==> config.mk <==
export PLATFORM = asap7
export DESIGN_NAME = memory_stage
export DESIGN_NICKNAME = d
export VERILOG_FILES = /design/src/rtl/memory_stage.sv
export SDC_FILE = /design/constraint.sdc
export NUM_CORES = 1
export LEC_CHECK = 0
export BUFFER_PORTS_ARGS = -buffer_cell BUFx3_ASAP7_75t_R
export CAP_MARGIN = 0
export CORE_MARGIN = 1
export CORE_UTILIZATION = 50
export CORNER = TC
export DETAILED_ROUTE_END_ITERATION = 16
export HOLD_SLACK_MARGIN = 5.0
export PLACE_DENSITY = 0.77
export SLEW_MARGIN = 20
export SYNTH_ARGS = -nofsm -noshare
export SYNTH_HDL_FRONTEND = slang
export SYNTH_SLANG_ARGS = --single-unit
==> constraint.sdc <==
# times in ps, capacitances in fF
create_clock -name clk -period 340 [get_ports clk]
set_clock_uncertainty 5 [all_clocks]
set_input_delay 34 -clock clk [delete_from_list [all_inputs] [get_ports clk]]
set_output_delay 34 -clock clk [all_outputs]
set_load 1 [all_outputs]
==> src/rtl/memory_stage.sv <==
// Memory pipeline stage: registers execute results for writeback and runs
// data-memory loads/stores over a ready handshake, stalling execute meanwhile.
module memory_stage #(
  parameter int WIDTH = 16
) (
  input  logic             clk,
  input  logic             rst_n,
  input  logic             bubble_in,
  input  logic [WIDTH-1:0] instr_in,
  input  logic [WIDTH-1:0] alu_in,
  input  logic [WIDTH-1:0] store_data_in,
  input  logic             halt_in,
  output logic             stall,
  output logic [WIDTH-1:0] mem_addr,
  output logic [WIDTH-1:0] mem_wdata,
  output logic             mem_re,
  output logic             mem_we,
  input  logic [WIDTH-1:0] mem_rdata,
  input  logic             mem_ready,
  output logic             bubble_out,
  output logic [WIDTH-1:0] instr_out,
  output logic [WIDTH-1:0] alu_out,
  output logic [WIDTH-1:0] mem_out
);

  localparam logic IDLE = 1'b0;
  localparam logic REQ  = 1'b1;

  logic             state_reg;
  logic [WIDTH-1:0] addr_reg;
  logic [WIDTH-1:0] data_reg;
  logic [WIDTH-1:0] instr_reg;

  logic accept;
  logic in_is_load, in_is_store, in_is_mem;
  logic lat_is_load, lat_is_store;

  assign accept      = !bubble_in && !halt_in;
  assign in_is_load  = (instr_in[15:12] == 4'hF) && (instr_in[7:4] == 4'h0);
  assign in_is_store = (instr_in[15:12] == 4'hF) && (instr_in[7:4] == 4'h1);
  assign in_is_mem   = in_is_load || in_is_store;

  assign lat_is_load  = (instr_reg[15:12] == 4'hF) && (instr_reg[7:4] == 4'h0);
  assign lat_is_store = (instr_reg[15:12] == 4'hF) && (instr_reg[7:4] == 4'h1);

  // Request strobes decode only registered state so reset drops them at once.
  assign stall     = (state_reg == REQ);
  assign mem_re    = stall && lat_is_load;
  assign mem_we    = stall && lat_is_store;
  assign mem_addr  = addr_reg;
  assign mem_wdata = data_reg;

  always_ff @(posedge clk or negedge rst_n) begin
    if (!rst_n) begin
      state_reg  <= IDLE;
      addr_reg   <= '0;
      data_reg   <= '0;
      instr_reg  <= '0;
      bubble_out <= 1'b1;
      instr_out  <= '0;
      alu_out    <= '0;
      mem_out    <= '0;
    end else begin
      case (state_reg)
        IDLE: begin
          bubble_out <= 1'b1;
          if (accept && !in_is_mem) begin
            bubble_out <= 1'b0;
            instr_out  <= instr_in;
            alu_out    <= alu_in;
            mem_out    <= '0;
          end else if (accept) begin
            instr_reg <= instr_in;
            addr_reg  <= alu_in;
            data_reg  <= store_data_in;
            state_reg <= REQ;
          end
        end
        default: begin
          // halt_in is deliberately ignored: an in-flight access always finishes.
          bubble_out <= 1'b1;
          if (mem_ready) begin
            state_reg  <= IDLE;
            bubble_out <= 1'b0;
            instr_out  <= instr_reg;
            alu_out    <= addr_reg;
            mem_out    <= lat_is_load ? mem_rdata : '0;
          end
        end
      endcase
    end
  end

endmodule

==> asap7_excerpts/config.mk <==
# From asap7/config.mk (excerpt)
# The design's config.mk overrides what is set with ?=.
export DONT_USE_CELLS          = *x1p*_ASAP7* *xp*_ASAP7*
export DONT_USE_CELLS          += SDF* ICG*
export PLACE_DENSITY ?= 0.60
export MIN_ROUTING_LAYER       ?= M2
export MIN_CLK_ROUTING_LAYER   ?= M4
export MAX_ROUTING_LAYER       ?= M7
==> asap7_excerpts/tech.lef <==
# From asap7/lef/asap7_tech_1x_201209.lef (excerpt)
LAYER M1
  TYPE ROUTING ;
  DIRECTION VERTICAL ;
  PITCH 0.036 ;
  WIDTH 0.018 ;
END M1
LAYER M2
  TYPE ROUTING ;
  DIRECTION HORIZONTAL ;
  WIDTH 0.018 ;
  PITCH 0.045 0.036 ;
END M2
LAYER M3
  TYPE ROUTING ;
  DIRECTION VERTICAL ;
  PITCH 0.036 ;
  WIDTH 0.018 ;
END M3
LAYER M4
  TYPE ROUTING ;
  DIRECTION HORIZONTAL ;
  PITCH 0.048 ;
  WIDTH 0.024 ;
END M4
LAYER M5
  TYPE ROUTING ;
  DIRECTION VERTICAL ;
  PITCH 0.048 ;
  WIDTH 0.024 ;
END M5
LAYER M6
  TYPE ROUTING ;
  DIRECTION HORIZONTAL ;
  PITCH 0.064 ;
  WIDTH 0.032 ;
END M6
LAYER M7
  TYPE ROUTING ;
  DIRECTION VERTICAL ;
  PITCH 0.064 ;
  WIDTH 0.032 ;
  TYPE ROUTING ;
  DIRECTION VERTICAL ;
END M7
# From asap7/lef/asap7sc7p5t_28_R_1x_220121a.lef (excerpt)
SITE asap7sc7p5t
  CLASS CORE ;
  SIZE 0.054 BY 0.270 ;
END asap7sc7p5t
==> asap7_excerpts/setRC.tcl <==
# From asap7/setRC.tcl (excerpt)
# Resistance in kohm and capacitance in fF, per um of wire. Final timing uses extracted values instead.
set_layer_rc -layer M2 -resistance 4.62311E-02 -capacitance 1.84542E-01
set_layer_rc -layer M3 -resistance 3.63251E-02 -capacitance 1.53955E-01
set_layer_rc -layer M4 -resistance 2.03083E-02 -capacitance 1.89434E-01
set_layer_rc -layer M5 -resistance 1.93005E-02 -capacitance 1.71593E-01
set_layer_rc -layer M6 -resistance 1.18619E-02 -capacitance 1.76146E-01
set_layer_rc -layer M7 -resistance 1.25311E-02 -capacitance 1.47030E-01
set_wire_rc -signal -resistance 3.23151E-02 -capacitance 1.73323E-01
set_wire_rc -clock -resistance 5.13971E-02 -capacitance 1.44549E-01
==> asap7_excerpts/cells.lib <==
/* Excerpt of the cell library that the flow read, with its values unchanged. It holds, for a
   selection of cell families, the type with the most total area after synthesis. It also covers
   part of the worst setup path after layout. Some of that path's arcs have their delay table, in
   full. All files have the units and conditions of the first. Everything else is left out. */
/* asap7/lib/NLDM/asap7sc7p5t_AO_RVT_TT_nldm_211120.lib.gz */
library (asap7sc7p5t_AO_RVT_TT_nldm_211120) {
  delay_model : table_lookup;
  capacitive_load_unit (1,ff);
  leakage_power_unit : "1pW";
  time_unit : "1ps";
  voltage_unit : "1V";
  nom_temperature : 25;
  nom_voltage : 0.7;
  operating_conditions (PVT_0P7V_25C) {
    process : 1;
    temperature : 25;
    voltage : 0.7;
  }
  cell (AO221x1_ASAP7_75t_R) {
    area : 0.1458;
    leakage_power () {
      value : 116.07;
    }
    pin (Y) {
      direction : output;
      function : "(A1 * A2) + (B1 * B2) + (C)";
      max_capacitance : 46.08;
    }
    pin (A1) {
      direction : input;
      capacitance : 0.47191;
      rise_capacitance : 0.464921;
      fall_capacitance : 0.47191;
    }
    pin (A2) {
      direction : input;
      capacitance : 0.437606;
      rise_capacitance : 0.435392;
      fall_capacitance : 0.437606;
    }
    pin (B1) {
      direction : input;
      capacitance : 0.517836;
      rise_capacitance : 0.517645;
      fall_capacitance : 0.517836;
    }
    pin (B2) {
      direction : input;
      capacitance : 0.484954;
      rise_capacitance : 0.484954;
      fall_capacitance : 0.479405;
    }
    pin (C) {
      direction : input;
      capacitance : 0.481658;
      rise_capacitance : 0.475252;
      fall_capacitance : 0.481658;
    }
  }
}
/* asap7/lib/NLDM/asap7sc7p5t_INVBUF_RVT_TT_nldm_220122.lib.gz */
library (asap7sc7p5t_INVBUF_RVT_TT_nldm_211120) {
  cell (INVx1_ASAP7_75t_R) {
    area : 0.04374;
    leakage_power () {
      value : 51.1588;
    }
    pin (Y) {
      direction : output;
      function : "!A";
      max_capacitance : 46.08;
    }
    pin (A) {
      direction : input;
      capacitance : 0.619928;
      rise_capacitance : 0.619928;
      fall_capacitance : 0.619647;
    }
  }
}
/* asap7/lib/NLDM/asap7sc7p5t_OA_RVT_TT_nldm_211120.lib.gz */
library (asap7sc7p5t_OA_RVT_TT_nldm_211120) {
  cell (OA21x2_ASAP7_75t_R) {
    area : 0.10206;
    leakage_power () {
      value : 177.822;
    }
    pin (Y) {
      direction : output;
      function : "(A1 * B) + (A2 * B)";
      max_capacitance : 92.16;
    }
    pin (A1) {
      direction : input;
      capacitance : 0.554684;
      rise_capacitance : 0.547145;
      fall_capacitance : 0.554684;
    }
    pin (A2) {
      direction : input;
      capacitance : 0.584891;
      rise_capacitance : 0.583924;
      fall_capacitance : 0.584891;
    }
    pin (B) {
      direction : input;
      capacitance : 0.572654;
      rise_capacitance : 0.572654;
      fall_capacitance : 0.565111;
    }
  }
}
/* asap7/lib/NLDM/asap7sc7p5t_SEQ_RVT_TT_nldm_220123.lib */
library (asap7sc7p5t_SEQ_RVT_TT_nldm_220123) {
  lu_table_template (delay_template_7x7) {
    variable_1 : input_net_transition;
    variable_2 : total_output_net_capacitance;
  }
  cell (DFFASRHQNx1_ASAP7_75t_R) {
    area : 0.37908;
    leakage_power () {
      value : 288.555;
    }
    pin (QN) {
      direction : output;
      function : "IQN";
      max_capacitance : 46.08;
      timing () {
        related_pin : "CLK";
        timing_sense : non_unate;
        timing_type : rising_edge;
        cell_fall (delay_template_7x7) {
          index_1 ("5, 10, 20, 40, 80, 160, 320");
          index_2 ("0.72, 1.44, 2.88, 5.76, 11.52, 23.04, 46.08");
          values ( \
            "52.3163, 58.133, 67.2161, 80.6453, 102.26, 141.037, 216.121", \
            "54.0278, 59.8579, 68.9454, 82.3745, 103.994, 142.767, 217.848", \
            "57.3852, 63.2169, 72.3062, 85.7377, 107.359, 146.133, 221.215", \
            "63.0432, 68.8819, 77.9739, 91.4094, 113.046, 151.79, 226.828", \
            "71.2421, 77.1001, 86.1947, 99.6339, 121.274, 160.028, 235.072", \
            "82.509, 88.3227, 97.4044, 110.844, 132.466, 171.227, 246.26", \
            "97.6352, 103.419, 112.47, 125.896, 147.549, 186.348, 261.403" \
          );
        }
      }
    }
    pin (CLK) {
      direction : input;
      capacitance : 0.462899;
      rise_capacitance : 0.462899;
      fall_capacitance : 0.461096;
    }
    pin (D) {
      direction : input;
      capacitance : 0.561679;
      rise_capacitance : 0.561679;
      fall_capacitance : 0.558755;
    }
    pin (RESETN) {
      direction : input;
      capacitance : 0.73979;
      rise_capacitance : 0.73979;
      fall_capacitance : 0.737324;
    }
    pin (SETN) {
      direction : input;
      capacitance : 1.07945;
      rise_capacitance : 1.07724;
      fall_capacitance : 1.07945;
    }
    ff (IQN,IQNN) {
      clear : "!SETN";
      clocked_on : "CLK";
      next_state : "!D";
      preset : "!RESETN";
    }
  }
}
/* asap7/lib/NLDM/asap7sc7p5t_SIMPLE_RVT_TT_nldm_211120.lib.gz */
library (asap7sc7p5t_SIMPLE_RVT_TT_nldm_211120) {
  lu_table_template (delay_template_7x7_x1) {
    variable_1 : input_net_transition;
    variable_2 : total_output_net_capacitance;
  }
  cell (AND2x4_ASAP7_75t_R) {
    area : 0.1458;
    leakage_power () {
      value : 299.573;
    }
    pin (Y) {
      direction : output;
      function : "(A * B)";
      max_capacitance : 184.32;
    }
    pin (A) {
      direction : input;
      capacitance : 1.02282;
      rise_capacitance : 1.02282;
      fall_capacitance : 1.00014;
    }
    pin (B) {
      direction : input;
      capacitance : 0.986417;
      rise_capacitance : 0.98545;
      fall_capacitance : 0.986417;
    }
  }
  cell (AND4x1_ASAP7_75t_R) {
    area : 0.10206;
    pin (Y) {
      direction : output;
      function : "(A * B * C * D)";
      max_capacitance : 46.08;
      timing () {
        related_pin : "D";
        timing_sense : positive_unate;
        timing_type : combinational;
        cell_rise (delay_template_7x7_x1) {
          index_1 ("5, 10, 20, 40, 80, 160, 320");
          index_2 ("0.72, 1.44, 2.88, 5.76, 11.52, 23.04, 46.08");
          values ( \
            "29.5886, 33.749, 40.7354, 53.0173, 76.1411, 121.677, 212.504", \
            "30.4969, 34.6569, 41.6379, 53.9234, 77.0467, 122.586, 213.414", \
            "32.0554, 36.2086, 43.1849, 55.4628, 78.6047, 124.145, 214.974", \
            "34.6562, 38.8643, 45.865, 58.1706, 81.3226, 126.866, 217.701", \
            "38.5655, 42.8539, 50.0161, 62.5208, 85.8363, 131.424, 222.226", \
            "44.3207, 48.7929, 56.1568, 68.806, 92.2608, 138.17, 229.015", \
            "52.2976, 57.1565, 64.9363, 77.9742, 101.703, 147.589, 238.849" \
          );
        }
      }
    }
    pin (A) {
      direction : input;
      capacitance : 0.59462;
      rise_capacitance : 0.593463;
      fall_capacitance : 0.59462;
    }
    pin (B) {
      direction : input;
      capacitance : 0.552521;
      rise_capacitance : 0.552521;
      fall_capacitance : 0.541169;
    }
    pin (C) {
      direction : input;
      capacitance : 0.549304;
      rise_capacitance : 0.549304;
      fall_capacitance : 0.53609;
    }
    pin (D) {
      direction : input;
      capacitance : 0.567779;
      rise_capacitance : 0.567779;
      fall_capacitance : 0.554802;
    }
  }
  cell (NOR2x1_ASAP7_75t_R) {
    area : 0.08748;
    pin (Y) {
      direction : output;
      function : "(!A * !B)";
      max_capacitance : 46.08;
      timing () {
        related_pin : "A";
        timing_sense : negative_unate;
        timing_type : combinational;
        cell_rise (delay_template_7x7_x1) {
          index_1 ("5, 10, 20, 40, 80, 160, 320");
          index_2 ("0.72, 1.44, 2.88, 5.76, 11.52, 23.04, 46.08");
          values ( \
            "9.49606, 12.3667, 18.0219, 29.2492, 51.6506, 96.4158, 185.878", \
            "11.0345, 13.9278, 19.6124, 30.8605, 53.2708, 98.0424, 187.542", \
            "13.4771, 16.6966, 22.4117, 33.688, 56.1423, 100.93, 190.424", \
            "16.7342, 20.6124, 27.3509, 39.1046, 61.6119, 106.296, 196.011", \
            "20.8504, 25.9927, 34.468, 48.3573, 72.3288, 116.989, 206.751", \
            "25.2769, 32.434, 43.7216, 61.7229, 90.5384, 138.6, 228.136", \
            "29.8446, 39.6717, 55.2448, 79.5158, 115.908, 174.668, 271.132" \
          );
        }
      }
    }
    pin (A) {
      direction : input;
      capacitance : 1.00136;
      rise_capacitance : 0.963743;
      fall_capacitance : 1.00136;
    }
    pin (B) {
      direction : input;
      capacitance : 1.01718;
      rise_capacitance : 1.01718;
      fall_capacitance : 1.01471;
    }
  }
}
; ---- After elaboration in Yosys (flattened, before gate mapping)
; Index checks and enable logic that the tools add are counted.
[word_totals]
register_bits = 98
elab_cells = 48
[op_classes]
n_eq_ne = 5
n_mux = 16
n_bitwise = 2
reduce_logical = 17
[op_table]
columns = op, n
row1 = $mux 16, 10
row2 = $eq 4x1->1 const B, 2
row3 = $eq 4x4->1 const B, 2
row4 = $logic_and 1x1->1, 8
row5 = $logic_not 4->1, 2
row6 = $mux 1, 6
row7 = $logic_not 1->1, 3
row8 = $reduce_and 3->1, 1
row9 = $ne 2x2->1 const B, 1
row10 = $not 1->1, 2
row11 = $reduce_and 2->1, 1
row12 = $reduce_bool 2->1, 1
row13 = $logic_or 1x1->1, 1

; ---- Depth between registers and ports, before layout
[depth]
depth_word = 7
depth_mapped = 7
mapped_depth_nobuf = 5

; ---- Worst setup path before layout
; OpenSTA, ideal clock, no wires.
[synth_path]
kind = reg2reg
start = register state_reg (netlist: stall)
end = register mem_out[3]
setup_time_ps = 18.8
t_arrival_ps = 226.1
required_time_ps = 316.2
path_slack_ps = 90.1
stages_incl_launch_ff = 7
period_less_slack_ps = 249.9
cell_sequence = DFFASRHQNx1 NOR2x1 AND4x1 AND3x4 BUFx12f AND2x4 AO21x2
[synth_via]
elab_chain_cells = 2
elab_cells_between_ends = 4
cone_classes = eq/ne: 1 / mux: 1 / reduce/logical: 2
[synth_lines]
columns = element, line
row1 = "start, declared", 29  ; logic state_reg;
row2 = "start signal, assigned", 55  ; state_reg <= IDLE;
row3 = "start signal, assigned", 76  ; state_reg <= REQ;
row4 = "start signal, assigned", 83  ; state_reg <= IDLE;
row5 = $ne 2x2->1 (no source line) / $reduce_bool 2->1 (equally long branches), -
row6 = $reduce_and 2->1 (no source line), -
row7 = "end signal, assigned", 87  ; mem_out <= lat_is_load ? mem_rdata : '0;
row8 = "end, declared", 23  ; output logic [WIDTH-1:0] mem_out
; Several ways; a longest one is shown, not always the timed one.
; A chain may end at the register's enable or synchronous reset.

; ---- Worst setup path in the final report
[layout_path]
start = register state_reg (netlist: stall)
end = output port mem_re
[layout_via]
elab_chain_cells = 1
[layout_lines]
columns = element, line
row1 = $logic_and 1x1->1, 48  ; assign mem_re = stall && lat_is_load;
row2 = "end, declared", 16  ; output logic mem_re,
; No other way between the ends.

; ---- Use of the excerpt's cells after synthesis
[synth_cells_by_type]
columns = cell, n, area_um2
row1 = DFFASRHQNx1, 98, 37.150
row2 = AO221x1, 32, 4.666
row3 = INVx1, 87, 3.805
row4 = AND2x4, 26, 3.791
row5 = OA21x2, 32, 3.266
row6 = NOR2x1, 36, 3.149
row7 = AND4x1, 2, 0.204
row8 = other types (19), 155, 16.432
row9 = all cells, 468, 72.463

; ---- Slew, load and delay along the final worst setup path
; With extracted wires. A load is pins plus wire; the timer also models wire resistance, so a delay can differ from the table's value at that load.
[layout_path_start]
kind = reg2out
launch_clk_at_ps = 64.2
[layout_arcs]
columns = cell, arc, edges, input_wire_delay_ps, input_slew_ps, fanout, load_fF, cell_delay_ps, out_arrival_ps
row1 = DFFASRHQNx1, CLK to QN, rise to fall, 0.0, 26.4, 5, 4.54, 81.6, 145.9
row2 = NOR2x1, A to Y, fall to rise, 0.4, 51.4, 2, 1.68, 23.3, 169.6
row3 = AND4x1, D to Y, rise to rise, 0.1, 25.4, 2, 2.44, 41.6, 211.3
row4 = AND3x4, C to Y, rise to rise, 0.5, 30.5, 17, 16.06, 44.7, 256.5
row5 = BUFx3, A to Y, rise to rise, 9.1, 55.7, 1, 1.24, 28.0, 293.6
[layout_path_end]
t_arrival_ps = 293.7
required_time_ps = 301.0
path_slack_ps = 7.3

==> flow_summary.json <==
{
  "clock.fmax_mhz": 3010,
  "synth-warning-count": 1,
  "wl_per_cell_um": 1.86,
  "die-area_um2": 197,
  "worstMarginPinSlew_ps": 202,
  "fp.dieW_um": 14.0,
  "swShare_pct": 28.3,
  "detail_route.iter0.violations": 195,
  "yosys.area.top_type_share_pct": 51.3,
  "yosys.cell_types.count": 26,
  "drc": 0,
  "grt_max_degree": 55,
  "dp_hpwl_um": 1100,
  "cpPeakStageDelay_ps": 82,
  "final_area_um2": 97.2,
  "io_pins": 153,
  "post_cts_resized": 0,
  "first_global_vias": 5418,
  "maxCapViolations": 0,
  "vias": 5602,
  "outcome": "completed",
  "cts_tree": "built",
  "required_ps": 301,
  "yosysSeqAreaShare_pct": 51.3,
  "cts-root-buf": "BUFx4",
  "die_h_um": 14.0,
  "n_antenna_cell": 0,
  "htree_num_levels": 3,
  "clkSinkCount": 98,
  "numCtsBuffers": 9,
  "p_int_uw": 468,
  "synth_flop_cell": "DFFASRHQNx1",
  "pwr-share-clk_pct": 32.8,
  "crit_path_end_kind": "output pin",
  "p_leak_nw": 84.6,
  "ys_async_sr_fraction_pct": 100,
  "utilization_pct": 68.2,
  "hold_end": "mem_wdata[12]",
  "synth_common_cells": "98 x DFFASRHQNx1, 87 x INVx1, 38 x AO21x2",
  "gp_congestion": 0.549,
  "critPathLaunchType": "flop",
  "r2r_slack_ps": 39,
  "clock_path_buffers": 2,
  "regToRegStartpoint": "stall",
  "insertion_delay_ps": 65,
  "place_area_um2": 89.1,
  "drive_gt1_share_pct": 49.0,
  "arrival_ps": 294,
  "syn_area_um2": 72.5,
  "reg2reg_depth": 5,
  "setup_slack_ps": 7.32,
  "path_clk_slew_ps": 27,
  "area_growth_pct": 34.1,
  "regArea_um2": 37.1,
  "slew_headroom_pct": 36.9,
  "ant_nets": 0,
  "final_max_slew_viol_count": 0,
  "pre_cts_slack_ps": 47.8,
  "synth.area.top_cells": "DFFASRHQNx1 51%, AO221x1 6.4%, AO21x2 5.4%",
  "p_seq_share_pct": 44.4,
  "multi_input_area_um2": 26.7,
  "grt_pass1_wl_um": 2590,
  "yosysMostFrequentCell": "DFFASRHQNx1",
  "finalPower_uw": 653,
  "nFillCells": 705,
  "crit_chain": "NOR2x1 > AND4x1 > AND3x4 > BUFx3",
  "nets": 858,
  "hp-start": "store_data_in[12]",
  "track_usage_pct": 10.4,
  "gr-total-overflow": 0,
  "hold_path.class": "in2reg",
  "report.final.setup_viol": 0,
  "hold_path_depth": 4,
  "r2r-end": "alu_out[1]",
  "fin_crit_ps": 333,
  "wirelength_um": 1640,
  "critical_path_class": "reg2out",
  "syn_inst": 468,
  "start_util_pct": 50.9,
  "vdd_drop_max_v": 0.00223,
  "timing.hold.ws_ps": 13.7,
  "netSwitchingPower_uw": 185,
  "worst-path-max-fanout": 17,
  "slowest_stage": "DFFASRHQNx1",
  "num_rows": 44,
  "synth.largest_area_cell": "DFFASRHQNx1",
  "fin_crit_sh_pct": 97.8,
  "powerDensity_nw_per_um2": 6720,
  "core_um2": 142,
  "avgSynthCellArea_um2": 0.155,
  "ys_ff_latch": 98,
  "port_buffers": 152,
  "drt-vias-per-instance": 6.35,
  "combPwrFrac_pct": 22.8,
  "dr.pass1.iters": 4,
  "hold_violations": 0
}
## kinds of logic after synthesis
group                  share of synthesized area [%]
AOI/OAI and AO/OA                               19.2
buffers and inverters                           11.8
DFF                                             51.3
other                                         0.0604
and+or+nand+nor                                 17.7
## worst max path at each step
stage                         to  start  depth (start not counted)  slack (ps)
detailed placement    alu_out[1]  stall                          5          48
global placement    instr_out[7]  stall                          5          53
global route              mem_re  stall                          4        -0.7
CTS                       mem_re  stall                          4         0.5
finish                    mem_re  stall                          4           7
floorplan             mem_out[3]  stall                          6          90
## routing by layer
layer | GRT usage, % | wire, µm
M3 | 22.7 | 857
M4 | 2.68 | 164
M2 | 20.9 | 526
M6 | 0 | 0
M5 | 4.03 | 93
M7 | 0 | 0
## placed cells by master (no fill, tap or decap), types with 3 or more instances in the layout
cell type	instances
AND2x2	23
AND2x4	26
AND3x1	17
AO21x1	11
AO21x2	38
AO221x1	32
BUFx10	3
BUFx2	83
BUFx3	162
BUFx4	9
BUFx8	3
DFFASRHQNx1	98
INVx1	87
NAND2x1	14
NOR2x1	36
OA21x2	32
OAI21x1	10
TIEHIx1	98
## repair_timing
item                       4_1_cts  5_1_grt
hold buffers                    81        0
hold endpoints to repair       133        0
setup endpoints to repair        0        1
setup buffers                    0        2
## power by group through the flow
stage	logic (mW)	clock network, mW	registers (mW)
after floorplan	0.0667	0	0.297
after global placement	0.132	0	0.298
final	0.149	0.214	0.290
after global routing	0.156	0.228	0.291
after CTS	0.149	0.217	0.290
after detailed placement	0.133	0	0.298
## critical path, delay by kind of cell, from the launching register on
kind | cells | cell delay, ps
flip-flops | 1 | 82
AND/OR/NAND/NOR | 3 | 110
buffers and inverters | 1 | 28
## per-stage QoR
step | instances | TNS (ps)
final | 882 | 0
after global placement | 783 | 0
after CTS | 880 | 0
after global routing | 882 | -0.711
after floorplan | 565 | 0
after detailed placement | 783 | 0
## layout make-up
cell class              count  area share (%)
inverters                  89            4.13
flip-flops and latches     98            38.2
tie cells                  98            4.41
clock buffers              16            2.06
well taps                  88            2.64
repair buffers            245            21.0
multi-input cells         248            27.5
No activity file was read; power rests on OpenSTA's default activity.
